[src/rtl/sink_pkg.sv]
// Shared types and constants for the virtual-channel flit sink.
package sink_pkg;

    // Sink verdict FSM states
    typedef enum logic [1:0] {
        ST_RUN  = 2'd0,
        ST_DONE = 2'd1,
        ST_FAIL = 2'd2
    } sink_state_e;

    // Ready-generation policies
    typedef enum logic [1:0] {
        RDY_ALWAYS = 2'd0,
        RDY_DUTY   = 2'd1,
        RDY_LFSR   = 2'd2
    } rdy_mode_e;

    // Bit positions inside err_code_o
    localparam int ERR_VC  = 0;
    localparam int ERR_SEQ = 1;
    localparam int ERR_OVF = 2;

    // One step of the 16-bit Fibonacci LFSR, taps 16,14,13,11
    function automatic logic [15:0] lfsr_step(input logic [15:0] s);
        return {s[14:0], s[15] ^ s[13] ^ s[12] ^ s[10]};
    endfunction

endpackage

[src/rtl/sink_ready_gen.sv]
// Flop-only ready generator: always-on, duty-cycle or pseudo-random backpressure.
module sink_ready_gen
    import sink_pkg::*;
#(
    parameter int          RDY_MODE   = 1,
    parameter int          RDY_PERIOD = 16,
    parameter int          RDY_ON     = 2,
    parameter logic [15:0] SEED       = 16'hACE1
) (
    input  logic clk,
    input  logic rstn,
    output logic ready_o
);

    localparam int PW = (RDY_PERIOD > 1) ? $clog2(RDY_PERIOD) : 1;

    logic          run_q;
    logic [PW-1:0] cnt_q;
    logic [15:0]   lfsr_q;
    logic          ready_s;

    // Run flag, duty-cycle counter and LFSR all free-run from reset release
    always_ff @(posedge clk or negedge rstn) begin
        if (!rstn) begin
            run_q  <= 1'b0;
            cnt_q  <= '0;
            lfsr_q <= SEED;
        end else begin
            run_q  <= 1'b1;
            cnt_q  <= (cnt_q == PW'(RDY_PERIOD - 1)) ? '0 : cnt_q + PW'(1);
            lfsr_q <= lfsr_step(lfsr_q);
        end
    end

    // Ready is a pure function of the flops above, never of any input
    always_comb begin
        ready_s = 1'b0;
        case (RDY_MODE)
            int'(RDY_ALWAYS): ready_s = run_q;
            int'(RDY_DUTY):   ready_s = run_q & (int'(cnt_q) < RDY_ON);
            int'(RDY_LFSR):   ready_s = run_q & lfsr_q[0];
            default:          ready_s = 1'b0;
        endcase
    end

    assign ready_o = ready_s;

endmodule

[src/rtl/vc_flit_sink.sv]
// Traffic sink: counts flits per virtual channel, checks sequence numbers,
// and reports a sticky DONE/FAIL verdict.
`ifndef VN
`define VN 2
`endif
`ifndef DW
`define DW 32
`endif

module vc_flit_sink
    import sink_pkg::*;
#(
    parameter int          VN         = `VN,
    parameter int          DW         = `DW,
    parameter int          EXPECT     = 1000,
    parameter int          RDY_MODE   = 1,
    parameter int          RDY_PERIOD = 16,
    parameter int          RDY_ON     = 2,
    parameter int          SW         = 8,
    parameter logic [15:0] SEED       = 16'hACE1,
    localparam int         CW         = $clog2(EXPECT + 1)
) (
    input  logic             clk,
    input  logic             rstn,
    input  logic [VN-1:0]    vc_i,
    input  logic [DW-1:0]    data_i,
    input  logic             valid_i,
    output logic             ready_o,
    output logic [VN*CW-1:0] cnt_o,
    output logic             done_o,
    output logic             err_o,
    output logic [2:0]       err_code_o
);

    logic          ready_s;
    logic          accept_s;
    logic          onehot_s;
    logic          all_full_s;
    logic [2:0]    err_n_s;
    logic [CW-1:0] cnt_n_s   [VN];
    logic [SW-1:0] seq_n_s   [VN];
    logic [CW-1:0] cnt_q     [VN];
    logic [SW-1:0] exp_seq_q [VN];
    logic [2:0]    err_code_q;
    sink_state_e   state_q;
    logic          done_q;
    logic          err_q;

    sink_ready_gen #(
        .RDY_MODE  (RDY_MODE),
        .RDY_PERIOD(RDY_PERIOD),
        .RDY_ON    (RDY_ON),
        .SEED      (SEED)
    ) u_ready_gen (
        .clk    (clk),
        .rstn   (rstn),
        .ready_o(ready_s)
    );

    assign accept_s = valid_i & ready_s;

    // Next counts, expected sequence numbers and error bits for this accept
    always_comb begin
        onehot_s = (vc_i != '0) && ((vc_i & (vc_i - VN'(1))) == '0);
        err_n_s  = err_code_q;
        for (int v = 0; v < VN; v++) begin
            cnt_n_s[v] = cnt_q[v];
            seq_n_s[v] = exp_seq_q[v];
        end
        if (accept_s) begin
            if (!onehot_s) begin
                err_n_s[ERR_VC] = 1'b1;
            end else begin
                for (int v = 0; v < VN; v++) begin
                    if (vc_i[v]) begin
                        if (data_i[SW-1:0] != exp_seq_q[v]) begin
                            err_n_s[ERR_SEQ] = 1'b1;
                        end else begin
                            err_n_s[ERR_SEQ] = err_n_s[ERR_SEQ];
                        end
                        // Resync to the received number so one gap reports once
                        seq_n_s[v] = data_i[SW-1:0] + SW'(1);
                        if (cnt_q[v] == CW'(EXPECT)) begin
                            err_n_s[ERR_OVF] = 1'b1;
                        end else begin
                            cnt_n_s[v] = cnt_q[v] + CW'(1);
                        end
                    end else begin
                        cnt_n_s[v] = cnt_q[v];
                    end
                end
            end
        end else begin
            err_n_s = err_code_q;
        end
        all_full_s = 1'b1;
        for (int v = 0; v < VN; v++) begin
            if (cnt_n_s[v] != CW'(EXPECT)) begin
                all_full_s = 1'b0;
            end else begin
                all_full_s = all_full_s;
            end
        end
    end

    // Per-VC counters, expected sequence numbers and sticky error code
    always_ff @(posedge clk or negedge rstn) begin
        if (!rstn) begin
            for (int v = 0; v < VN; v++) begin
                cnt_q[v]     <= '0;
                exp_seq_q[v] <= '0;
            end
            err_code_q <= 3'b000;
        end else begin
            for (int v = 0; v < VN; v++) begin
                cnt_q[v]     <= cnt_n_s[v];
                exp_seq_q[v] <= seq_n_s[v];
            end
            err_code_q <= err_n_s;
        end
    end

    // Verdict FSM; an error in the completing cycle takes priority over DONE
    always_ff @(posedge clk or negedge rstn) begin
        if (!rstn) begin
            state_q <= ST_RUN;
            done_q  <= 1'b0;
            err_q   <= 1'b0;
        end else begin
            case (state_q)
                ST_RUN: begin
                    if (err_n_s != 3'b000) begin
                        state_q <= ST_FAIL;
                        done_q  <= 1'b0;
                        err_q   <= 1'b1;
                    end else if (all_full_s) begin
                        state_q <= ST_DONE;
                        done_q  <= 1'b1;
                        err_q   <= 1'b0;
                    end else begin
                        state_q <= ST_RUN;
                        done_q  <= 1'b0;
                        err_q   <= 1'b0;
                    end
                end
                ST_DONE: begin
                    if (err_n_s != 3'b000) begin
                        state_q <= ST_FAIL;
                        done_q  <= 1'b0;
                        err_q   <= 1'b1;
                    end else begin
                        state_q <= ST_DONE;
                        done_q  <= 1'b1;
                        err_q   <= 1'b0;
                    end
                end
                ST_FAIL: begin
                    state_q <= ST_FAIL;
                    done_q  <= 1'b0;
                    err_q   <= 1'b1;
                end
                default: begin
                    state_q <= ST_FAIL;
                    done_q  <= 1'b0;
                    err_q   <= 1'b1;
                end
            endcase
        end
    end

    // Flatten the per-VC counters onto the output bus
    always_comb begin
        cnt_o = '0;
        for (int v = 0; v < VN; v++) begin
            cnt_o[v*CW +: CW] = cnt_q[v];
        end
    end

    assign ready_o    = ready_s;
    assign done_o     = done_q;
    assign err_o      = err_q;
    assign err_code_o = err_code_q;

endmodule

[config.mk]
export PLATFORM = asap7
export DESIGN_NAME = vc_flit_sink
export DESIGN_NICKNAME = d
export VERILOG_FILES = /design/src/rtl/sink_pkg.sv /design/src/rtl/sink_ready_gen.sv /design/src/rtl/vc_flit_sink.sv
export SDC_FILE = /design/constraint.sdc
export NUM_CORES = 1
export LEC_CHECK = 0
export BUFFER_PORTS_ARGS = -buffer_cell BUFx2_ASAP7_75t_R
export CORE_MARGIN = 1
export CORE_UTILIZATION = 44
export CORNER = BC
export DETAILED_ROUTE_END_ITERATION = 12
export PLACE_DENSITY = 0.68
export REMOVE_ABC_BUFFERS = 1
export SYNTH_ARGS = -nofsm -noshare
export SYNTH_HDL_FRONTEND = slang
export SYNTH_SLANG_ARGS = --single-unit
[constraint.sdc]
# times in ps, capacitances in fF
create_clock -name clk -period 310 [get_ports clk]
set_clock_uncertainty 20 [all_clocks]
set_input_delay 15.5 -clock clk [delete_from_list [all_inputs] [get_ports clk]]
set_output_delay 15.5 -clock clk [all_outputs]
set_load 1 [all_outputs]
* Word level (Yosys, flattened, before mapping) *
Cells that the tools add are included.

cells by class
  add/sub/neg operators = 5
  order comparisons = 1
  equal/unequal tests = 8
  muxes and demuxes = 28
  bitwise operators = 3
  reductions and logical operators = 8

operator list
  operator                                                                      count
  10-bit two-way mux                                                            4
  20-bit two-way mux                                                            2
  10-bit by 1-bit adder with 10-bit output, second input constant               2
  10-bit equality test, second input constant                                   2
  10-bit != test, second input constant                                         2
  8-bit != test                                                                 2
  1-bit two-way mux                                                             13
  2-bit two-way mux                                                             5
  8-bit by 1-bit adder with 8-bit output, second input constant                 1
  3-bit AND reduction                                                           2
  4-bit by 1-bit adder with 4-bit output, second input constant                 1
  4-bit equality test, second input constant                                    1
  2-bit logical NOT                                                             2
  4-bit by 2-bit less-than comparator with 1-bit output, second input constant  1
  4-bit two-way mux                                                             1
  2-bit one-hot mux with 2 select lines                                         1
  3-bit two-way mux                                                             1
  3-bit nonzero test                                                            1
  1-bit AND                                                                     2
  2-bit AND                                                                     1
  2-bit by 1-bit equality test with 1-bit output, second input constant         1
  1-bit one-hot mux with 2 select lines                                         1
  2-bit nonzero test                                                            1
  2-bit OR reduction                                                            1
  other kinds (2)                                                               2

storage, ports and cells
  flip-flop bits (word level) = 48
  bits of input ports = 37
  output and inout bits = 26
  logic and storage cells = 63

* Longest topological paths before layout *
Gate-level depths: netlist of run 1.

  depth after elaboration = 12
  gate-level depth with buffers = 9
  depth with buffers taken out = 8

* By module *
Synthesis of run 1 repeated with hierarchy kept, for this count alone.

unflattened totals
  cells, all modules = 236
  area total of the unflattened synthesis = 37.369 um2

modules (own cells, without submodules)
  module          times used  cells each  area each (um2)  sequential area each (um2)
  vc_flit_sink    1           223         34.642           15.542
  sink_ready_gen  1           13          2.726            1.895

* Worst setup path after synthesis of run 1 *
OpenSTA, ideal clock, no wires.

  path kind = register to register
  start = reg u_ready_gen.cnt_q[1]
  end = reg state_q[0]
  library setup time = 15.1 ps
  arrival time = 260.3 ps
  data required time = 274.9 ps
  path slack = 14.6 ps
  cell stages (with the launch flop) = 9
  buffers on the path = 1
  clock period less this slack = 295.4 ps
  path through = DFFASRHQNx1 -> AND5x1 -> BUFx2 -> AND5x1 -> XNOR2x2 -> OR3x1 -> OR5x1 -> OR5x1 -> AOI21x1

on the way
  cells in the longest elaborated chain, start to end = 10
  elaborated cells on any way between the ends = 14
  those cells by class = order compare: 1; eq/ne: 2; mux: 8; bitwise: 2; reduce/logical: 1

RTL lines
  element                                                  RTL line              RTL
  start, declared                                          sink_ready_gen.sv:18  logic [PW-1:0] cnt_q;
  start signal, assigned                                   sink_ready_gen.sv:30  cnt_q <= (cnt_q == PW'(RDY_PERIOD - 1)) ? '0 : cnt_q + PW'(1);
  4-bit by 2-bit less-than comparator with 1-bit output *  sink_ready_gen.sv:40  int'(RDY_DUTY): ready_s = run_q & (int'(cnt_q) < RDY_ON);
  1-bit AND *                                              sink_ready_gen.sv:40
  1-bit AND *                                              vc_flit_sink.sv:60    assign accept_s = valid_i & ready_s;
  20-bit two-way mux                                       vc_flit_sink.sv:70    if (accept_s) begin
  10-bit != test                                           vc_flit_sink.sv:98    if (cnt_n_s[v] != CW'(EXPECT)) begin
  1-bit two-way mux (2 in series)                          vc_flit_sink.sv:98
  1-bit two-way mux                                        vc_flit_sink.sv:136   end else if (all_full_s) begin
  2-bit two-way mux                                        vc_flit_sink.sv:132   if (err_n_s != 3'b000) begin
  2-bit one-hot mux with 2 select lines *                  vc_flit_sink.sv:130   case (state_q)
  end signal, assigned                                     vc_flit_sink.sv:133   state_q <= ST_FAIL;
  end signal, assigned                                     vc_flit_sink.sv:137   state_q <= ST_DONE;
  end signal, assigned                                     vc_flit_sink.sv:141   state_q <= ST_RUN;
  end, declared                                            vc_flit_sink.sv:45    sink_state_e state_q;

Mark *: on every way between the ends. The rest lies on a longest branch, timed or not.
A chain may end at the register's enable or synchronous reset.

==> impl_metrics.py, run 1 <==
metrics = {
    "status": {
        "status": "completed",
    },
    "layout": {
        "syn_to_final_growth_pct": 23.9,
        "postLayoutCellArea_um2": 46.2,
        "final_common_cell": "BUFx2",
        "mostFrequentLayoutCells": "BUFx2, TIEHIx1, DFFASRHQNx1",
        "final_cell_count_no_fill": 426,
        "antenna_cells": 0,
        "final_layout_size_suffix_gt1_share_pct": 38.6,
        "fillers": 458,
        "nets": 396,
    },
    "placed_design": {
        "dp_hpwl_um": 492,
        "gp_congestion": 0.538,
        "dp.cells": 398,
        "place.port_buffers": 38,
        "place_area_um2": 44.2,
    },
    "timing": {
        "tns_ps": 0,
        "period_needed_ps": 290,
        "whs_ps": 1.19,
        "slew_viol_final": 0,
        "setup_viol": 0,
        "max_slew_margin_pct": 53.5,
        "fin_crit_sh_pct": 93.7,
        "worst_pin_slew_ps": 149,
        "hold_viol": 0,
        "max_freq_mhz": 3440,
        "rsz0062_at_grt": "false",
    },
    "setup_path": {
        "end_kind": "flop",
        "cpMostUsedCell": "OR5x1",
        "max_stage_delay_ps": 62,
        "required_ps": 320,
        "crit_fanout": 6,
        "critPathTopFamily": "simple AND/OR/NAND/NOR gates",
        "critPathSlowestCell": "DFFASRHQNx1",
        "cp_cell_sequence": "INVx2 > OR5x1 > OR4x1 > XNOR2x1 > AO211x2 > OR5x1 > OR5x1 > AOI21x1",
        "arrival_ps": 301,
        "path_buf_inv": 1,
        "cp-start-kind": "flop",
        "crit_type": "reg -> reg",
    },
    "floorplan": {
        "start_util_pct": 45.6,
        "io_pins": 63,
        "die-height_um": 11.2,
        "coreArea_um2": 81.8,
        "die_w_um": 11.2,
        "placementRows": 33,
        "die_area_um2": 126,
    },
    "logic_synthesis": {
        "yosysWarningCount": 1,
        "synth_comb_area_leader": "simple AND/OR/NAND/NOR gates",
        "ys_seq_area_share_pct": 46.7,
        "synth-compound-area-share_pct": 8.91,
        "synthCells": 247,
        "synthAdderAreaFrac_pct": 0,
        "netlist_area_um2": 37.3,
        "synth.avg_cell_area_um2": 0.151,
        "ys_types": 24,
        "yosys.area_share.simple_pct": 20.5,
        "synth-xor-area-share_pct": 18.1,
        "ys_ff_latch": 46,
    },
    "global_route": {
        "grt_max_degree": 47,
        "track_usage_pct": 6.78,
        "grt_pass1_wl_um": 1100,
        "grt_pass1_vias": 2476,
        "overflow": 0,
    },
    "clocking": {
        "clock-sinks": 46,
        "cts_buffers": 5,
        "clk_path_buf_depth": 2,
        "insertion_delay_ps": 44,
        "cts_max_level": 2,
        "cts_tree": "done",
        "cts_setup_buffers": 0,
        "path_clk_slew_ps": 33,
        "ctsRootBufferMaster": "BUFx2",
    },
    "drt": {
        "ant_nets": 0,
        "avgViaCountPerCell": 5.85,
        "wl_m4_um": 51,
        "wl_m3_um": 317,
        "drtIter0Drc": 86,
        "drt-pass1-iter-count": 3,
        "drt-m2-wl_um": 262,
        "drc": 0,
        "totalWireLength_um": 652,
        "avgRoutedWirePerCell_um": 1.53,
        "vias": 2491,
    },
    "flow_run": {
        "maxCapViolCount": 0,
    },
    "power": {
        "power_density_nw_per_um2": 9050,
        "cellLeakagePower_nw": 25.2,
        "ir_drop_uv": 2270,
    },
    "worst_hold_path": {
        "hold_class": "in -> async",
    },
}
[registers in the layout, indices dropped and copies added (netlist names)]
name,cells
u_ready_gen.run_q,1
err_o,1
state_q,1
err_code_o,3
u_ready_gen.cnt_q,4
exp_seq_q,16
cnt_o,20
[report_power, final]
group / leakage (nW) / switching (W) / internal, W
sequential: 5.44 / 0.0000139 / 0.000191
combinational: 19.4 / 0.0000475 / 0.0000593
clock: 0.397 / 0.0000780 / 0.0000289
[final timing paths]
path                                       from            end  slack (ps)  cells past startpoint
min in group clk                      data_i[6]   exp_seq_q[6]           2                      4
max reg2reg                u_ready_gen.cnt_q[1]     state_q[0]          20                      8
max                        u_ready_gen.cnt_q[1]     state_q[0]          20                      8
min                                        rstn   exp_seq_q[6]           1                      3
max in group asynchronous                  rstn      cnt_o[15]         239                      3
min reg2reg                       err_code_o[0]  err_code_o[0]          19                      1
[metrics by stage]
stage	util, %	worst slack (ps)	power, W
2_1_floorplan	-	2.09	0.000284
3_3_place_gp	54.0	24.4	0.000311
3_5_place_dp	54.0	23.0	0.000311
4_1_cts	56.5	18.4	0.000420
5_1_grt	56.5	11.1	0.000433
6_report	56.5	19.5	0.000419
[cells in the mapped netlist]
cell,instances,share of area [%]
AOI21x1,3,0.94
AO211x2,1,0.63
BUFx2,4,0.78
INVx1,40,4.7
NOR2x1,4,0.94
NAND2x1,26,6.1
OR2x2,2,0.47
OR5x1,6,1.9
XOR2x2,13,5.6
XNOR2x1,1,0.47
AND3x1,10,2.3
TIEHIx1,1,0.12
AND5x1,3,0.94
DFFASRHQNx1,46,47
OR4x1,8,2.2
OAI21x1,3,0.94
INVx2,1,0.16
OA21x2,16,4.4
AND4x1,8,2.2
OR3x1,10,2.3
OA211x2,2,0.63
AO21x1,6,1.4
XNOR2x2,28,12
AND2x2,5,1.2
[layout make-up]
cell class	instances	area, um2	share of cell area (%)
Clock inverter	3	0.248	0.536
Sequential cell	46	17.4	37.7
Clock buffer	5	0.365	0.788
Tie cell	47	2.06	4.45
Timing Repair Buffer	63	4.67	10.1
Tap cell	66	1.92	4.16
Multi-Input combinational cell	155	17.7	38.4
Inverter	41	1.81	3.91
[what timing repair did]
action,CTS,global route
hold buffers,19,1
gates resized for setup,0,0
endpoints found under the hold margin,67,2
[worst reg2reg max path, stage delays in order, from the launching register on]
cell and delay [ps]:
DFFASRHQNx1 62, INVx2 8, OR5x1 41, OR4x1 36, XNOR2x1 21, AO211x2 17, OR5x1 33, OR5x1 32
AOI21x1 10
[layer usage]
layer,vias up,GRT usage (%),share of wire [%]
M7,-,0,0
M6,0,0,0
M5,0,2.11,3.4
M4,26,2.29,7.8
M3,108,13.4,49
M2,1375,15.4,40
M1,982,-,-
[kinds of logic after synthesis]
family,Yosys count
compound gates,31
xor+xnor,42
buf+inv,45
flops,46
other cells,1
simple gates,82
No activity file was read; power rests on OpenSTA's default activity.
==> inputs of run 2 (changes only) <==
--- a/config.mk
+++ b/config.mk
@@ -6,12 +6,16 @@
 export NUM_CORES = 1
 export LEC_CHECK = 0
 export BUFFER_PORTS_ARGS = -buffer_cell BUFx2_ASAP7_75t_R
+export CELL_PAD_IN_SITES_DETAIL_PLACEMENT = 0
+export CELL_PAD_IN_SITES_GLOBAL_PLACEMENT = 2
 export CORE_MARGIN = 1
-export CORE_UTILIZATION = 44
+export CORE_UTILIZATION = 37
 export CORNER = BC
 export DETAILED_ROUTE_END_ITERATION = 12
-export PLACE_DENSITY = 0.68
+export PLACE_DENSITY_LB_ADDON = 0.1
+export RECOVER_POWER = 25
 export REMOVE_ABC_BUFFERS = 1
+export SETUP_SLACK_MARGIN = 5.0
 export SYNTH_ARGS = -nofsm -noshare
 export SYNTH_HDL_FRONTEND = slang
 export SYNTH_SLANG_ARGS = --single-unit
==> impl_metrics.py, run 2 (same netlist as run 1, synthesis figures left out) <==
metrics = {
    "power": {
        "cellLeakagePower_nw": 25.6,
        "ir_drop_uv": 2610,
        "power_density_nw_per_um2": 9580,
    },
    "layout": {
        "final_layout_size_suffix_gt1_share_pct": 38.6,
        "syn_to_final_growth_pct": 25.0,
        "seq_area_um2": 17.4,
        "multi_input_area_um2": 17.7,
        "mostFrequentLayoutCells": "BUFx2, TIEHIx1, DFFASRHQNx1",
        "largest_reg_flops": 20,
        "final_common_cell": "BUFx2",
        "nets": 396,
        "antenna_cells": 0,
        "fillers": 550,
    },
    "drt": {
        "ant_nets": 0,
        "drt-pass1-iter-count": 2,
        "drc": 0,
        "totalWireLength_um": 726,
        "avgRoutedWirePerCell_um": 1.68,
        "avgViaCountPerCell": 5.94,
        "vias": 2567,
        "drtIter0Drc": 57,
    },
    "clocking": {
        "ctsRootBufferMaster": "BUFx2",
        "cts_buffers": 5,
        "insertion_delay_ps": 42,
        "cts_max_level": 2,
        "clk_path_buf_depth": 2,
        "ctsResizeCount": 0,
        "cts_setup_buffers": 0,
        "path_clk_slew_ps": 31,
        "cts_tree": "done",
        "clock-sinks": 46,
    },
    "floorplan": {
        "coreArea_um2": 97.1,
        "die_area_um2": 145,
        "placementRows": 36,
        "start_util_pct": 38.4,
        "die-height_um": 12.0,
        "io_pins": 63,
        "die_w_um": 12.0,
    },
    "setup_path": {
        "path_buf_inv": 1,
        "crit_type": "reg -> reg",
        "end_kind": "flop",
        "cpMostUsedCell": "OR5x1",
        "required_ps": 319,
        "arrival_ps": 301,
        "cp_cell_sequence": "INVx1 > AND5x1 > AND3x1 > XNOR2x2 > AO211x2 > OR5x1 > OR5x1 > AOI21x1",
        "cp-start-kind": "flop",
        "critPathSlowestCell": "DFFASRHQNx1",
        "crit_fanout": 5,
        "max_stage_delay_ps": 59,
        "critPathTopFamily": "simple AND/OR/NAND/NOR gates",
    },
    "timing": {
        "hold_viol": 0,
        "tns_ps": 0,
        "whs_ps": 1.84,
        "period_needed_ps": 292,
        "fin_crit_sh_pct": 94.1,
        "setup_viol": 0,
        "rsz0062_at_grt": "false",
        "worst_pin_slew_ps": 152,
        "max_freq_mhz": 3430,
        "slew_viol_final": 0,
        "max_slew_margin_pct": 52.6,
    },
    "global_route": {
        "grt_pass1_wl_um": 1200,
        "overflow": 0,
        "grt_pass1_vias": 2510,
        "track_usage_pct": 6.36,
        "grt_max_degree": 47,
    },
    "placed_design": {
        "gp_congestion": 0.554,
        "dp_hpwl_um": 533,
        "place.port_buffers": 38,
    },
    "worst_hold_path": {
        "hold_class": "in -> async",
    },
    "status": {
        "status": "completed",
    },
    "flow_run": {
        "maxCapViolCount": 0,
    },
}
-- run 2: cell types whose count changed in the layout (fill, tap and decap cells not counted) --
cell	before	now
BUFx12	0	1
BUFx3	5	6
BUFx8	0	1
INVx3	2	0
INVx5	1	0
-- run 2: metal layers --
layer  vias to the layer above  wire length, um  GRT usage (%)
M1                         982                -              -
M2                        1457              321           15.0
M3                         100              345           12.5
M4                          28               36           1.71
M5                           0               23           1.82
M6                           0                0              0
M7                           -                0              0
-- run 2: power breakdown --
group	switching (W)	internal, W	total [W]	leakage [nW]
sequential	0.0000140	0.000191	0.000205	5.44
combinational	0.0000478	0.0000592	0.000107	19.5
clock	0.0000729	0.0000625	0.000135	0.641
total	0.000135	0.000313	0.000447	25.6
-- run 2: worst min-delay path: cells and delay by family --
kind,cells,cell delay (ps)
buf+inv,3,82
-- run 2: per-stage QoR --
step / total power (W) / setup WS (ps) / utilization, % / cell area, um2 / instances
after CTS: 0.000451 / 17.0 / 48.0 / 46.6 / 431
after floorplan: 0.000284 / 2.09 / - / 39.0 / 289
after global routing: 0.000462 / 10.1 / 48.1 / 46.7 / 432
after detailed placement: 0.000312 / 23.0 / 45.8 / 44.4 / 405
after global placement: 0.000312 / 22.0 / 45.8 / 44.4 / 405
final: 0.000447 / 18.2 / 48.1 / 46.7 / 432
-- run 2: final timing paths --
path,start,end,slack [ps],depth (start not counted)
worst max-delay path,cnt_o[1],state_q[0],18,8
worst min-delay path,rstn,u_ready_gen.cnt_q[1],2,3
worst max register to register,cnt_o[1],state_q[0],18,8
worst min register to register,err_code_o[0],err_code_o[0],19,1
max in group asynchronous,rstn,exp_seq_q[9],236,3
min in group clk,data_i[1],exp_seq_q[1],3,4
-- run 2: layout make-up --
cell class / count / share of cell area (%)
Timing Repair Buffer: 63 / 10.0
Tap cell: 72 / 4.50
Tie cell: 47 / 4.40
Clock buffer: 8 / 1.81
Inverter: 41 / 3.87
Multi-Input combinational cell: 155 / 38.0
Sequential cell: 46 / 37.4
-- run 2: what timing repair did --
item	in CTS	in global routing
hold buffers	18	1
endpoints found under the hold margin	65	2
endpoints found under the setup margin	0	0
